File: src/rtl/cam_tx_pkg.sv
// Shared types and constants for the camera transmitter emulator:
// FSM state encoding, pattern codes and the colour-bar palette.
package cam_tx_pkg;

  typedef enum logic [2:0] {
    ST_IDLE   = 3'd0,
    ST_VSYNC  = 3'd1,
    ST_VBACK  = 3'd2,
    ST_LINE   = 3'd3,
    ST_HBLANK = 3'd4,
    ST_VFRONT = 3'd5
  } state_t;

  localparam logic [1:0] PAT_BARS  = 2'd0;
  localparam logic [1:0] PAT_RAMP  = 2'd1;
  localparam logic [1:0] PAT_ADDR  = 2'd2;
  localparam logic [1:0] PAT_CHECK = 2'd3;

  // Width of the pixel coordinates handed to the pattern generator.
  localparam int COORD_W = 8;

  // Colour bars, left to right, as 12-bit {R,G,B}.
  localparam logic [11:0] BAR_COLORS [8] = '{
    12'hFFF, 12'hFF0, 12'h0FF, 12'h0F0, 12'hF0F, 12'hF00, 12'h00F, 12'h000
  };

  // Largest of four timing counts; sizes the shared blanking counter.
  function automatic int max4(input int a, input int b, input int c, input int d);
    int m;
    m = a;
    if (b > m) m = b;
    if (c > m) m = c;
    if (d > m) m = d;
    return m;
  endfunction

endpackage

File: src/rtl/cam_tx_pattern.sv
// Combinational test-pattern generator: maps pixel (x, y) and the
// pattern code latched at frame start to a 12-bit {R,G,B} value.
module cam_tx_pattern
  import cam_tx_pkg::*;
#(
  parameter int SCREEN_X = 160
) (
  input  logic [COORD_W-1:0] i_x,
  input  logic [COORD_W-1:0] i_y,
  input  logic [1:0]         i_pat,
  output logic [11:0]        o_pix
);

  logic [2:0] w_bar_idx;

  // Each bar is SCREEN_X/8 pixels wide.
  assign w_bar_idx = 3'(i_x / COORD_W'(SCREEN_X / 8));

  // Pick the pixel colour for the selected pattern.
  always_comb begin
    o_pix = 12'h000;
    case (i_pat)
      PAT_BARS:  o_pix = BAR_COLORS[w_bar_idx];
      PAT_RAMP:  o_pix = {3{i_x[7:4]}};
      // Linear pixel address computed at 15 bits, low 12 bits kept.
      PAT_ADDR:  o_pix = 12'(15'(i_x) + 15'(i_y) * 15'(SCREEN_X));
      PAT_CHECK: o_pix = (i_x[3] ^ i_y[3]) ? 12'hFFF : 12'h000;
      default:   o_pix = 12'h000;
    endcase
  end

endmodule

File: src/rtl/cam_tx_emulator.sv
// OV7670-style parallel camera transmitter. Generates pclk = clk/2 and
// QQVGA RGB444 frames (vsync, href, byte stream) from internal patterns.
// All frame state moves on pclk falling edges so data is stable around
// every pclk rise seen by the receiver.
module cam_tx_emulator
  import cam_tx_pkg::*;
#(
  parameter int SCREEN_X    = 160,
  parameter int SCREEN_Y    = 120,
  parameter int VSYNC_PCLK  = 16,
  parameter int VBP_PCLK    = 32,
  parameter int HBLANK_PCLK = 32,
  parameter int VFP_PCLK    = 32
) (
  input  logic       clk,
  input  logic       rst,
  input  logic       enable,
  input  logic [1:0] pat_sel,
  output logic       CAM_pclk,
  output logic       CAM_vsync,
  output logic       CAM_href,
  output logic [7:0] CAM_px_data,
  output logic       frame_done,
  output logic [2:0] dbg_state
);

  localparam int SLOT_W = $clog2(2 * SCREEN_X);
  localparam int LINE_W = $clog2(SCREEN_Y);
  localparam int CNT_W  = $clog2(max4(VSYNC_PCLK, VBP_PCLK, HBLANK_PCLK, VFP_PCLK));

  state_t            r_state;
  logic              r_ph;
  logic [CNT_W-1:0]  r_cnt;
  logic [SLOT_W-1:0] r_slot;
  logic [LINE_W-1:0] r_line;
  logic [1:0]        r_pat;
  logic              r_vsync;
  logic              r_href;
  logic [7:0]        r_data;
  logic              r_done;

  logic              w_fall;
  logic [SLOT_W-1:0] w_slot_next;
  logic [LINE_W-1:0] w_pat_y;
  logic [11:0]       w_pix;
  logic [7:0]        w_byte;

  // A fall edge is any clk edge where pclk is currently high.
  assign w_fall = r_ph;

  // Data is registered, so the pattern is looked up for the slot that
  // will be on the bus after this edge: the next slot inside a line,
  // slot 0 of the current line from VBACK, slot 0 of the next line from HBLANK.
  assign w_slot_next = (r_state == ST_LINE) ? r_slot + SLOT_W'(1) : '0;
  assign w_pat_y     = (r_state == ST_HBLANK) ? r_line + LINE_W'(1) : r_line;

  // Even slot carries {0,R}, odd slot carries {G,B}.
  assign w_byte = w_slot_next[0] ? w_pix[7:0] : {4'h0, w_pix[11:8]};

  cam_tx_pattern #(
    .SCREEN_X(SCREEN_X)
  ) u_pattern (
    .i_x  (COORD_W'(w_slot_next[SLOT_W-1:1])),
    .i_y  (COORD_W'(w_pat_y)),
    .i_pat(r_pat),
    .o_pix(w_pix)
  );

  // Phase bit, frame FSM, counters and registered sync/data outputs.
  always_ff @(posedge clk) begin
    if (rst) begin
      r_ph    <= 1'b0;
      r_state <= ST_IDLE;
      r_cnt   <= '0;
      r_slot  <= '0;
      r_line  <= '0;
      r_pat   <= PAT_BARS;
      r_vsync <= 1'b0;
      r_href  <= 1'b0;
      r_data  <= 8'h00;
      r_done  <= 1'b0;
    end else begin
      r_ph   <= ~r_ph;
      r_done <= 1'b0;
      if (w_fall) begin
        case (r_state)
          ST_IDLE: begin
            r_vsync <= 1'b0;
            r_href  <= 1'b0;
            r_data  <= 8'h00;
            if (enable) begin
              r_state <= ST_VSYNC;
              r_vsync <= 1'b1;
              r_pat   <= pat_sel;
              r_line  <= '0;
              r_cnt   <= '0;
            end
          end
          ST_VSYNC: begin
            if (r_cnt == CNT_W'(VSYNC_PCLK - 1)) begin
              r_state <= ST_VBACK;
              r_vsync <= 1'b0;
              r_cnt   <= '0;
            end else begin
              r_cnt <= r_cnt + CNT_W'(1);
            end
          end
          ST_VBACK: begin
            if (r_cnt == CNT_W'(VBP_PCLK - 1)) begin
              r_state <= ST_LINE;
              r_href  <= 1'b1;
              r_data  <= w_byte;
              r_slot  <= '0;
              r_cnt   <= '0;
            end else begin
              r_cnt <= r_cnt + CNT_W'(1);
            end
          end
          ST_LINE: begin
            if (r_slot == SLOT_W'(2 * SCREEN_X - 1)) begin
              r_state <= ST_HBLANK;
              r_href  <= 1'b0;
              r_data  <= 8'h00;
              r_cnt   <= '0;
            end else begin
              r_slot <= w_slot_next;
              r_data <= w_byte;
            end
          end
          ST_HBLANK: begin
            if (r_cnt == CNT_W'(HBLANK_PCLK - 1)) begin
              r_cnt <= '0;
              if (r_line == LINE_W'(SCREEN_Y - 1)) begin
                r_state <= ST_VFRONT;
              end else begin
                r_state <= ST_LINE;
                r_line  <= w_pat_y;
                r_href  <= 1'b1;
                r_data  <= w_byte;
                r_slot  <= '0;
              end
            end else begin
              r_cnt <= r_cnt + CNT_W'(1);
            end
          end
          ST_VFRONT: begin
            if (r_cnt == CNT_W'(VFP_PCLK - 1)) begin
              r_done <= 1'b1;
              r_cnt  <= '0;
              // enable is only looked at here, so frames are never cut short.
              if (enable) begin
                r_state <= ST_VSYNC;
                r_vsync <= 1'b1;
                r_pat   <= pat_sel;
                r_line  <= '0;
              end else begin
                r_state <= ST_IDLE;
              end
            end else begin
              r_cnt <= r_cnt + CNT_W'(1);
            end
          end
          default: r_state <= ST_IDLE;
        endcase
      end
    end
  end

  assign CAM_pclk    = r_ph;
  assign CAM_vsync   = r_vsync;
  assign CAM_href    = r_href;
  assign CAM_px_data = r_data;
  assign frame_done  = r_done;
  assign dbg_state   = r_state;

endmodule
File: config.mk
export PLATFORM = ihp-sg13g2
export DESIGN_NAME = cam_tx_emulator
export DESIGN_NICKNAME = d
export VERILOG_FILES = /design/src/rtl/cam_tx_pkg.sv /design/src/rtl/cam_tx_pattern.sv /design/src/rtl/cam_tx_emulator.sv
export SDC_FILE = /design/constraint.sdc
export NUM_CORES = 1
export LEC_CHECK = 0
export ABC_AREA = 1
export BUFFER_PORTS_ARGS = -buffer_cell sg13g2_buf_4
export CAP_MARGIN = 20
export CORE_MARGIN = 25
export CORE_UTILIZATION = 53
export CTS_CLUSTER_DIAMETER = 30
export DETAILED_ROUTE_END_ITERATION = 16
export PLACE_DENSITY = 0.72
export SETUP_SLACK_MARGIN = 0.2
export SLEW_MARGIN = 30
export SYNTH_ARGS = -nofsm -noshare
export SYNTH_HDL_FRONTEND = slang
export SYNTH_HIERARCHICAL = 1
export SYNTH_SLANG_ARGS = --single-unit
export TNS_END_PERCENT = 30
File: constraint.sdc
create_clock -name clk -period 2.57 [get_ports clk]
set_clock_uncertainty 0.2 [all_clocks]
set_input_delay 0.1285 -clock clk [delete_from_list [all_inputs] [get_ports clk]]
set_output_delay 0.1285 -clock clk [all_outputs]
set_load 0.005 [all_outputs]
### Word-level counts from Yosys, hierarchy flattened

Memory sizes are Yosys's and may differ from the RTL's.
Index checks and enable logic that the tools add are counted.

* logic and storage cells: 111
* bits in read-only memories: 96
* input port bits: 5
* output and inout bits: 15
* memories kept: 1
* register bits: 38

Memory list
* (no name shown): words 8, width 12, rd ports 1, clocked after Yosys merged registers in 0, write ports 0, RTL line cam_tx_pattern.sv:23 `PAT_BARS: o_pix = BAR_COLORS[w_bar_idx];`

* muxes and demuxes: 50
* equal/unequal tests: 21
* multipliers: 1
* magnitude comparators: 1
* reductions and logical operators: 18
* $add $sub $neg: 4
* div/mod/pow operators: 1
* bitwise logic cells: 4

Operator list (number)
* $pmux W12 S4: 1
* $mux W9: 5
* $mux W8: 5
* $mux W12: 3
* $mux W7: 5
* $pmux W8 S4: 1
* $pmux W9 S3: 1
* $mux W3: 7
* $pmux W7 S3: 1
* $mux W5: 4
* $pmux W5 S4: 1
* $pmux W3 S6: 1
* $reduce_and A5 Y1: 3
* $ne A2 B2 Y1 const B: 7
* $add A8 B12 Y12: 1
* $reduce_and A6 Y1: 2
* $mux W1: 10
* $add A9 B1 Y9 const B: 1
* $eq A9 B9 Y1 const B: 1
* $reduce_bool A3 Y1: 3
* $div A8 B5 Y8 const B: 1
* $reduce_bool A4 Y1: 2
* $add A7 B1 Y7 const B: 1
* $eq A7 B7 Y1 const B: 1
* 25 further kinds: 32

### Longest topological paths before layout

Gate-level depths: netlist of the first run.

* depth after elaboration: 12
* depth in mapped cells: 23
* mapped depth without buffers: 23

### Cells and area by module

The synthesis of the first run kept the hierarchy.

By module, submodules not included
* cam_tx_emulator: cells each 337, seq. area each 1861.6 µm², area each 4390.8 µm², times used 1
* cam_tx_pattern: cells each 124, seq. area each 0.0 µm², area each 1095.9 µm², times used 1

### Least setup slack after synthesis of the first run

No wires, ideal clock.

* path kind: register to register
* start point: register r_slot[0]
* end point: register r_data[0], in the netlist CAM_px_data[0]
* setup time: 0.126 ns
* period minus slack after synthesis: 2.236 ns
* cell stages (with the launch flop): 21
* slack: 0.334 ns
* buffers on the path: 0
* data required time: 2.244 ns
* arrival time: 1.911 ns
* path through: dfrbpq_1 > nand2_2 > nor2_1 > nand3_1 > nor3_2 > nand2_1 > nand2_1 > nor2b_1 > nand3_1 > nand3_1 > nand2_2 > nand2_1 > nand2_2 > nand2_1 > nand3_1 > a21oi_1 > nand2_1 > nand2_1 > mux2_1 > nand2_1 > a21oi_2

* cells in the longest elaborated chain, start to end: 12
* elaborated cells on any way between the ends: 18
* those cells by class: 2 x add/sub; 1 x div; 1 x eq/ne; 11 x mux; 2 x bitwise; 1 x memory

Ends and longest elaborated chain
* start, declared: RTL line cam_tx_emulator.sv:34 `logic [SLOT_W-1:0] r_slot;`
* start signal, assigned: RTL line cam_tx_emulator.sv:126 `r_slot <= w_slot_next;`
* $add A9 B1 Y9 *: RTL line cam_tx_emulator.sv:54 `assign w_slot_next = (r_state == ST_LINE) ? r_slot + SLOT_W'(1) : '0;`
* $mux W9 *: RTL line cam_tx_emulator.sv:54
* via w_slot_next[8]: RTL line cam_tx_emulator.sv:43 `logic [SLOT_W-1:0] w_slot_next;`
* $div A8 B5 Y8 *: RTL line cam_tx_pattern.sv:17 `assign w_bar_idx = 3'(i_x / COORD_W'(SCREEN_X / 8));`
* $not A3 Y4 (not written as such) *: RTL line cam_tx_pattern.sv:23
* $mem_v2 Z8 W12 *
* $mux W12 (not written as such) * (2 in series): RTL line cam_tx_pattern.sv:23
* $pmux W12 S4 *: RTL line cam_tx_pattern.sv:22 `case (i_pat)`
* via w_pix[0]: RTL line cam_tx_emulator.sv:45 `logic [11:0] w_pix;`
* $mux W8 *: RTL line cam_tx_emulator.sv:58 `assign w_byte = w_slot_next[0] ? w_pix[7:0] : {4'h0, w_pix[11:8]};`
* $mux W8: RTL line cam_tx_emulator.sv:133 `if (r_line == LINE_W'(SCREEN_Y - 1)) begin`
* $mux W8: RTL line cam_tx_emulator.sv:131 `if (r_cnt == CNT_W'(HBLANK_PCLK - 1)) begin`
* $pmux W8 S4 *: RTL line cam_tx_emulator.sv:86 `case (r_state)`
* end signal, assigned: RTL line cam_tx_emulator.sv:112 `r_data <= w_byte;`
* end signal, assigned: RTL line cam_tx_emulator.sv:127 `r_data <= w_byte;`
* end signal, assigned: RTL line cam_tx_emulator.sv:139 `r_data <= w_byte;`
* end, declared: RTL line cam_tx_emulator.sv:39 `logic [7:0] r_data;`

Mark *: on every way through the listed nets, which the timed path passes. The rest lies on a longest branch. The select of a mux whose other input is x is not followed.
A chain may end at the register's enable or synchronous reset.

### Worst setup path in the final report of the first run

* start point: register r_slot[0]
* end point: register r_data[1], in the netlist CAM_px_data[1]

The elaborated chain is that of the path after synthesis.

==> results of run 1 <==
-- critical path, delay by kind of cell, from the launching register on --
family,cells,cell delay (ps)
AOI/OAI and AO/OA,1,50
buffers and inverters,2,220
DFF,1,210
muxes,1,130
and+or+nand+nor,17,1440
-- metal layers --
layer / GRT usage [%] / up-vias / wire, um
Metal4: 0 / 0 / 365
Metal5: 0 / - / 0
Metal1: - / 1653 / -
Metal2: 15.5 / 1319 / 5490
Metal3: 8.89 / 94 / 4160
-- layout make-up --
class | count | area share [%]
tie cells | 38 | 4.30
repair buffers | 55 | 8.99
flip-flops and latches | 38 | 29.1
clock buffers | 9 | 2.04
clock inverters | 2 | 0.170
multi-input cells | 350 | 49.9
inverters | 62 | 5.54
-- timing repair --
item	4_1_cts	5_1_grt
gates resized for setup	4	16
endpoints found under the setup margin	4	4
pin swaps	2	13
hold buffers	3	0
setup buffers	3	15
hold endpoints to repair	3	0
-- worst max path at each step --
stage                                      start                          end  slack [ps]  cells past startpoint
after CTS                 r_slot[0]$_SDFFE_PP0P_  CAM_px_data[1]$_SDFFE_PP0P_         210                     22
after global routing      r_slot[0]$_SDFFE_PP0P_  CAM_px_data[1]$_SDFFE_PP0P_          70                     21
after global placement    r_slot[0]$_SDFFE_PP0P_  CAM_px_data[0]$_SDFFE_PP0P_         170                     20
final                     r_slot[0]$_SDFFE_PP0P_  CAM_px_data[1]$_SDFFE_PP0P_         190                     21
after detailed placement  r_slot[0]$_SDFFE_PP0P_  CAM_px_data[1]$_SDFFE_PP0P_           1                     20
after floorplan           r_slot[0]$_SDFFE_PP0P_  CAM_px_data[0]$_SDFFE_PP0P_         330                     20
-- power by group through the flow --
| stage | Clock, mW | Sequential, mW | Combinational (mW) |
|---|---|---|---|
| final | 0.274 | 0.858 | 0.225 |
| after global routing | 0.310 | 0.860 | 0.255 |
| after CTS | 0.282 | 0.858 | 0.221 |
| after detailed placement | 0 | 0.868 | 0.216 |
| after global placement | 0 | 0.867 | 0.211 |
| after floorplan | 0 | 0.863 | 0.167 |
-- flip-flops by register name, summed over array words and instances, names as in the netlist --
signal	flops
CAM_href	1
CAM_vsync	1
CAM_px_data	8
r_line	7
frame_done	1
CAM_pclk	1
dbg_state	3
r_pat	2
r_slot	9
r_cnt	5
-- per-stage QoR --
step	power [mW]	instances	hold WS, ps
after global placement	1.08	522	88.3
after CTS	1.36	539	0.604
after floorplan	1.03	497	46.1
final	1.36	554	6.75
after global routing	1.43	554	0.337
after detailed placement	1.08	522	92.4
==> flow_results.xml, run 1 <==
<?xml version="1.0" encoding="UTF-8"?>
<metrics>
  <group name="timing">
    <metric name="timing.fmax" unit="MHz">420</metric>
    <metric name="maxSlewHeadroom" unit="%">88.3</metric>
    <metric name="final_min_period_over_clock_period" unit="%">92.7</metric>
    <metric name="timing.final.max_slew_violations" unit="">0</metric>
    <metric name="number_of_max_fanout_violations_in_the_final_report" unit="">0</metric>
    <metric name="worstMarginPinSlew" unit="ps">293</metric>
    <metric name="finalSetupViolations" unit="">0</metric>
    <metric name="report.final.hold_viol_count" unit="">0</metric>
    <metric name="setup_slack" unit="ps">187</metric>
    <metric name="rsz0062_at_grt" unit="">true</metric>
    <metric name="period_needed" unit="ps">2380</metric>
    <metric name="timing.setup.tns" unit="ps">0</metric>
  </group>
  <group name="global_routing">
    <metric name="antenna_found_initial" unit="">0</metric>
    <metric name="global_route.overflow_total" unit="">0</metric>
    <metric name="grt_pass1_wl" unit="um">16300</metric>
    <metric name="groute.usage.overall" unit="%">5.90</metric>
    <metric name="grt_pass1_vias" unit="">2896</metric>
    <metric name="grt_start_max_net_pins" unit="">9</metric>
  </group>
  <group name="cells_and_area">
    <metric name="area.sequential" unit="sq mm">0.00187</metric>
    <metric name="antenna_cells_inserted" unit="">0</metric>
    <metric name="syn_to_final_growth" unit="%">17.1</metric>
    <metric name="multi_input_comb_area" unit="sq mm">0.00320</metric>
    <metric name="nNetsFinal" unit="">559</metric>
    <metric name="filler_cell_count" unit="">573</metric>
    <metric name="stdcell_area" unit="sq mm">0.00642</metric>
    <metric name="layout.cells.most_common" unit="">sg13g2_nand2_1</metric>
    <metric name="final_cell_mix" unit="">91 x sg13g2_nand2_1, 62 x sg13g2_nor2_1, 54 x sg13g2_inv_1, 45 x sg13g2_nand3_1</metric>
    <metric name="layout-drive-gt1-share" unit="%">16.1</metric>
    <metric name="final_core_util" unit="%">64.8</metric>
  </group>
  <group name="power">
    <metric name="cellPowerDensity" unit="mW/mm^2">212</metric>
    <metric name="net-switching-power" unit="uW">301</metric>
    <metric name="seq_power_share" unit="%">63.2</metric>
    <metric name="cellInternalPower" unit="mW">1.06</metric>
    <metric name="power.switching_fraction" unit="%">22.2</metric>
    <metric name="vdd_drop_max" unit="uV">2780</metric>
    <metric name="comb_power_share" unit="%">16.6</metric>
    <metric name="leakagePower" unit="nW">239</metric>
    <metric name="p_clk_share" unit="%">20.2</metric>
  </group>
  <group name="clock_network">
    <metric name="clk_transition_reported_paths" unit="ps">40</metric>
    <metric name="cts-root-buf" unit="">sg13g2_buf_4</metric>
    <metric name="cts_max_level" unit="">3</metric>
    <metric name="cts_num_sinks" unit="">38</metric>
    <metric name="clockBufferDepth" unit="">2</metric>
    <metric name="tritoncts.num_buffers" unit="">9</metric>
    <metric name="clkLatencyLatePin" unit="ps">230</metric>
    <metric name="tritoncts" unit="">built</metric>
  </group>
  <group name="min_path">
    <metric name="min-delay-path-class" unit="">in2reg</metric>
    <metric name="hold_path_end" unit="">r_pat[0]$_SDFFE_PP0P_</metric>
    <metric name="worst_hold_startpoint" unit="">enable</metric>
    <metric name="hold_path_depth" unit="">5</metric>
  </group>
  <group name="detailed_routing">
    <metric name="antenna_left" unit="">0</metric>
    <metric name="wl_per_cell" unit="um">18.1</metric>
    <metric name="via_count" unit="">3066</metric>
    <metric name="dr.pass1.iters" unit="">4</metric>
    <metric name="drc" unit="">0</metric>
    <metric name="viasPerCell" unit="">5.53</metric>
    <metric name="wl" unit="um">10000</metric>
    <metric name="drt_iter0_markers" unit="">213</metric>
  </group>
  <group name="placement">
    <metric name="dp_hpwl" unit="um">7840</metric>
    <metric name="place_worst_setup_slack" unit="ps">1.07</metric>
    <metric name="routabilityCongestion" unit="">0.480</metric>
    <metric name="buffer_ports.inserted" unit="">19</metric>
    <metric name="placement.cell_area" unit="sq mm">0.00602</metric>
  </group>
  <group name="yosys">
    <metric name="post_synthesis_instance_total" unit="">460</metric>
    <metric name="ys_warn_count" unit="">4</metric>
    <metric name="syn_area_per_cell" unit="sq um">11.9</metric>
    <metric name="synthesis.area" unit="sq mm">0.00548</metric>
  </group>
  <group name="setup_path">
    <metric name="crit_chain" unit="">nand2_2 &gt; nor2_2 &gt; nand3_1 &gt; nor3_2 &gt; nand2_2 &gt; nand2_1 &gt; nor2b_2 &gt; buf_1 &gt; nand3_1 &gt; buf_4 &gt; nand2_2 &gt; nand2_2 &gt; nand2_2 &gt; nand3_1 &gt; nand2_1 &gt; nand2_2 &gt; nand2_2 &gt; nand2_2 &gt; mux2_1 &gt; nand2_2 &gt; a21oi_2</metric>
    <metric name="crit_path_start_kind" unit="">register</metric>
    <metric name="cell_with_the_biggest_individual_delay_on_the_critical_path" unit="">sg13g2_dfrbpq_2</metric>
    <metric name="cpPeakStageDelay" unit="ps">210</metric>
    <metric name="r2r_setup_slk" unit="ps">190</metric>
    <metric name="critical_path.reg2reg.endpoint" unit="">CAM_px_data[1]$_SDFFE_PP0P_</metric>
    <metric name="path_common_cell" unit="">sg13g2_nand2_2</metric>
    <metric name="critical_path.endpoint_type" unit="">register</metric>
    <metric name="r2r.worst_path.cells" unit="">21</metric>
    <metric name="worstReg2RegStart" unit="">r_slot[0]$_SDFFE_PP0P_</metric>
    <metric name="cp_data_arrival_time" unit="ps">2280</metric>
    <metric name="critical_path_class" unit="">reg2reg</metric>
    <metric name="critical_path_peak_fanout" unit="">6</metric>
    <metric name="critPathRequiredTime" unit="ps">2470</metric>
  </group>
  <group name="floorplan">
    <metric name="start_util" unit="%">55.3</metric>
    <metric name="pin_count" unit="">20</metric>
    <metric name="die_w" unit="um">152</metric>
    <metric name="row_count" unit="">26</metric>
    <metric name="die_area" unit="sq mm">0.0230</metric>
    <metric name="die_h" unit="um">152</metric>
    <metric name="n_tap_cell" unit="">0</metric>
    <metric name="fp.coreArea" unit="sq mm">0.00991</metric>
  </group>
  <group name="job">
    <metric name="max_cap_violations" unit="">0</metric>
  </group>
  <group name="status">
    <metric name="status" unit="">finished clean</metric>
  </group>
</metrics>
(Power assumes the default switching activity.)
==> run 2: changes to the inputs <==
--- a/config.mk
+++ b/config.mk
@@ -6,13 +6,13 @@
 export NUM_CORES = 1
 export LEC_CHECK = 0
 export ABC_AREA = 1
-export BUFFER_PORTS_ARGS = -buffer_cell sg13g2_buf_4
 export CAP_MARGIN = 20
 export CORE_MARGIN = 25
 export CORE_UTILIZATION = 53
 export CTS_CLUSTER_DIAMETER = 30
 export DETAILED_ROUTE_END_ITERATION = 16
-export PLACE_DENSITY = 0.72
+export DONT_BUFFER_PORTS = 1
+export PLACE_DENSITY = 0.7
 export SETUP_SLACK_MARGIN = 0.2
 export SLEW_MARGIN = 30
 export SYNTH_ARGS = -nofsm -noshare
==> run 2 against run 1 <==
Effect of this change: sequential power about the same; utilization down 1.2 points; non-clock buffer count unchanged; first-iteration DRC count down 15%; clock power down 2%; register-to-register slack worse by 30 ps; cell area down 1.9%; fmax down 1.4%; critical path depth unchanged; die area unchanged; global-route usage down 0.097 points; critical path type unchanged; worst hold slack better by 34 ps.
==> flow_results.xml, run 2 (synthesis gave the netlist of run 1 again) <==
<?xml version="1.0" encoding="UTF-8"?>
<metrics>
  <group name="timing">
    <metric name="report.final.hold_viol_count" unit="">0</metric>
    <metric name="worstMarginPinSlew" unit="ps">293</metric>
    <metric name="finalSetupViolations" unit="">0</metric>
    <metric name="setup_slack" unit="ps">154</metric>
    <metric name="final_min_period_over_clock_period" unit="%">94.0</metric>
    <metric name="rsz0062_at_grt" unit="">true</metric>
    <metric name="maxSlewHeadroom" unit="%">88.3</metric>
    <metric name="timing.setup.tns" unit="ps">0</metric>
    <metric name="timing.final.max_slew_violations" unit="">0</metric>
    <metric name="period_needed" unit="ps">2420</metric>
    <metric name="fin_worst_hold_slack" unit="ps">40.5</metric>
    <metric name="timing.fmax" unit="MHz">414</metric>
    <metric name="number_of_max_fanout_violations_in_the_final_report" unit="">0</metric>
  </group>
  <group name="global_routing">
    <metric name="antenna_found_initial" unit="">0</metric>
    <metric name="global_route.overflow_total" unit="">0</metric>
    <metric name="grt_pass1_vias" unit="">2783</metric>
    <metric name="grt_pass1_wl" unit="um">15800</metric>
    <metric name="grt_start_max_net_pins" unit="">22</metric>
    <metric name="groute.usage.overall" unit="%">5.80</metric>
  </group>
  <group name="cells_and_area">
    <metric name="final_cell_mix" unit="">95 x sg13g2_nand2_1, 62 x sg13g2_nor2_1, 54 x sg13g2_inv_1, 46 x sg13g2_buf_1, 45 x sg13g2_nand3_1</metric>
    <metric name="regMostFlops" unit="">r_slot</metric>
    <metric name="layout.cells.most_common" unit="">sg13g2_nand2_1</metric>
    <metric name="nNetsFinal" unit="">559</metric>
    <metric name="layout-drive-gt1-share" unit="%">11.2</metric>
    <metric name="antenna_cells_inserted" unit="">0</metric>
    <metric name="final_core_util" unit="%">63.5</metric>
    <metric name="syn_to_final_growth" unit="%">14.8</metric>
    <metric name="largest_reg_flops" unit="">9</metric>
    <metric name="filler_cell_count" unit="">591</metric>
  </group>
  <group name="placement">
    <metric name="place_worst_setup_slack" unit="ps">42.1</metric>
    <metric name="buffer_ports.inserted" unit="">0</metric>
    <metric name="dp_hpwl" unit="um">7610</metric>
    <metric name="routabilityCongestion" unit="">0.475</metric>
  </group>
  <group name="floorplan">
    <metric name="die_h" unit="um">152</metric>
    <metric name="start_util" unit="%">55.3</metric>
    <metric name="die_area" unit="sq mm">0.0230</metric>
    <metric name="die_w" unit="um">152</metric>
    <metric name="n_tap_cell" unit="">0</metric>
    <metric name="row_count" unit="">26</metric>
    <metric name="fp.coreArea" unit="sq mm">0.00991</metric>
    <metric name="pin_count" unit="">20</metric>
  </group>
  <group name="status">
    <metric name="status" unit="">finished clean</metric>
  </group>
  <group name="power">
    <metric name="comb_power_share" unit="%">15.7</metric>
    <metric name="power.switching_fraction" unit="%">21.9</metric>
    <metric name="cellInternalPower" unit="mW">1.05</metric>
    <metric name="p_clk_share" unit="%">20.0</metric>
    <metric name="vdd_drop_max" unit="uV">1970</metric>
    <metric name="net-switching-power" unit="uW">293</metric>
    <metric name="seq_power_share" unit="%">64.3</metric>
    <metric name="cellPowerDensity" unit="mW/mm^2">213</metric>
    <metric name="leakagePower" unit="nW">241</metric>
  </group>
  <group name="detailed_routing">
    <metric name="wl_per_cell" unit="um">18.6</metric>
    <metric name="drt_iter0_markers" unit="">181</metric>
    <metric name="viasPerCell" unit="">5.59</metric>
    <metric name="via_count" unit="">3098</metric>
    <metric name="antenna_left" unit="">0</metric>
    <metric name="drc" unit="">0</metric>
    <metric name="wirelength_metal2" unit="um">5480</metric>
    <metric name="dr.pass1.iters" unit="">4</metric>
    <metric name="wl_metal4" unit="um">464</metric>
    <metric name="wl" unit="um">10300</metric>
    <metric name="metal3_length" unit="um">4350</metric>
  </group>
  <group name="clock_network">
    <metric name="tritoncts.num_buffers" unit="">9</metric>
    <metric name="clkLatencyLatePin" unit="ps">230</metric>
    <metric name="cts-root-buf" unit="">sg13g2_buf_4</metric>
    <metric name="clk_transition_reported_paths" unit="ps">40</metric>
    <metric name="cts_num_sinks" unit="">38</metric>
    <metric name="clockBufferDepth" unit="">2</metric>
    <metric name="tritoncts" unit="">built</metric>
    <metric name="cts_max_level" unit="">3</metric>
  </group>
  <group name="setup_path">
    <metric name="critPathRequiredTime" unit="ps">2470</metric>
    <metric name="crit_path_start_kind" unit="">register</metric>
    <metric name="cp_data_arrival_time" unit="ps">2320</metric>
    <metric name="critical_path_class" unit="">reg2reg</metric>
    <metric name="critical_path_peak_fanout" unit="">7</metric>
    <metric name="critical_path.endpoint_type" unit="">register</metric>
  </group>
  <group name="job">
    <metric name="max_cap_violations" unit="">0</metric>
  </group>
  <group name="min_path">
    <metric name="min-delay-path-class" unit="">in2reg</metric>
  </group>
</metrics>
[run 2: changes by cell type in the layout (fill, tap and decap cells not counted), sizes merged]
cell,delta
dlygate4sd3,+5
buf,-5
[run 2: area by class of cell]
cell class	instances	area, sq um	share of cell area [%]
Clock inverter	2	10.9	0.173
Tie cell	38	276	4.38
Multi-Input combinational cell	350	3180	50.5
Sequential cell	38	1870	29.6
Timing Repair Buffer	55	474	7.53
Clock buffer	9	131	2.08
Inverter	62	356	5.65
[run 2: timing repair]
action | in CTS | in global routing
resized for setup | 3 | 11
endpoints found under the hold margin | 31 | 0
endpoints found under the setup margin | 4 | 4
hold buffers | 8 | 0
setup buffers | 4 | 26
pin swaps | 2 | 12
cloned | 0 | 0
[run 2: metal layers]
| metal | vias up | share of wire, % | track usage, % |
|---|---|---|---|
| Metal4 | 0 | 4.5 | 0.0387 |
| Metal5 | - | 0 | 0 |
| Metal1 | 1645 | - | - |
| Metal3 | 100 | 42 | 9.02 |
| Metal2 | 1353 | 53 | 14.8 |
[run 2: through the flow]
step	instance area [sq um]	total power, mW	std cells
after floorplan	5750	1.03	497
after global placement	5730	1.06	502
after detailed placement	5730	1.06	502
after CTS	6040	1.34	525
after global routing	6290	1.40	554
final	6290	1.34	554
[run 2: critical path, stage by stage, from the launching register on]
cell and delay [ps]:
sg13g2_dfrbpq_2 200, sg13g2_nand2_2 80, sg13g2_nor2_2 90, sg13g2_nand3_1 140
sg13g2_nor3_2 160, sg13g2_nand2_2 100, sg13g2_nand2_2 40, sg13g2_nor2b_2 170
sg13g2_nand3_1 180, sg13g2_nand3_1 90, sg13g2_nand2_2 90, sg13g2_nand2_2 50
sg13g2_nand2_2 60, sg13g2_nand2_1 60, sg13g2_nand3_1 120, sg13g2_nand2_1 70
sg13g2_nand2_1 70, sg13g2_nand2_2 70, sg13g2_nand2_1 50, sg13g2_mux2_1 130
sg13g2_nand2_2 40, sg13g2_a21oi_2 40
[run 2: path summary, 6_finish.rpt]
kind	depth (start not counted)	slack, ps	to	start
worst min register to register	2	110	r_line[2]$_SDFFE_PP0P_	r_line[2]$_SDFFE_PP0P_
worst max-delay path	21	150	CAM_px_data[2]$_SDFFE_PP0P_	r_slot[0]$_SDFFE_PP0P_
worst max register to register	21	150	CAM_px_data[2]$_SDFFE_PP0P_	r_slot[0]$_SDFFE_PP0P_
worst min-delay path	4	40	dbg_state[0]$_SDFFE_PP0P_	enable
[run 2: power by group through the flow]
stage | Clock, mW | Combinational, mW | Sequential, mW
after floorplan | 0 | 0.167 | 0.863
after global placement | 0 | 0.188 | 0.871
after detailed placement | 0 | 0.191 | 0.871
after CTS | 0.278 | 0.200 | 0.861
after global routing | 0.301 | 0.237 | 0.864
final | 0.268 | 0.210 | 0.861
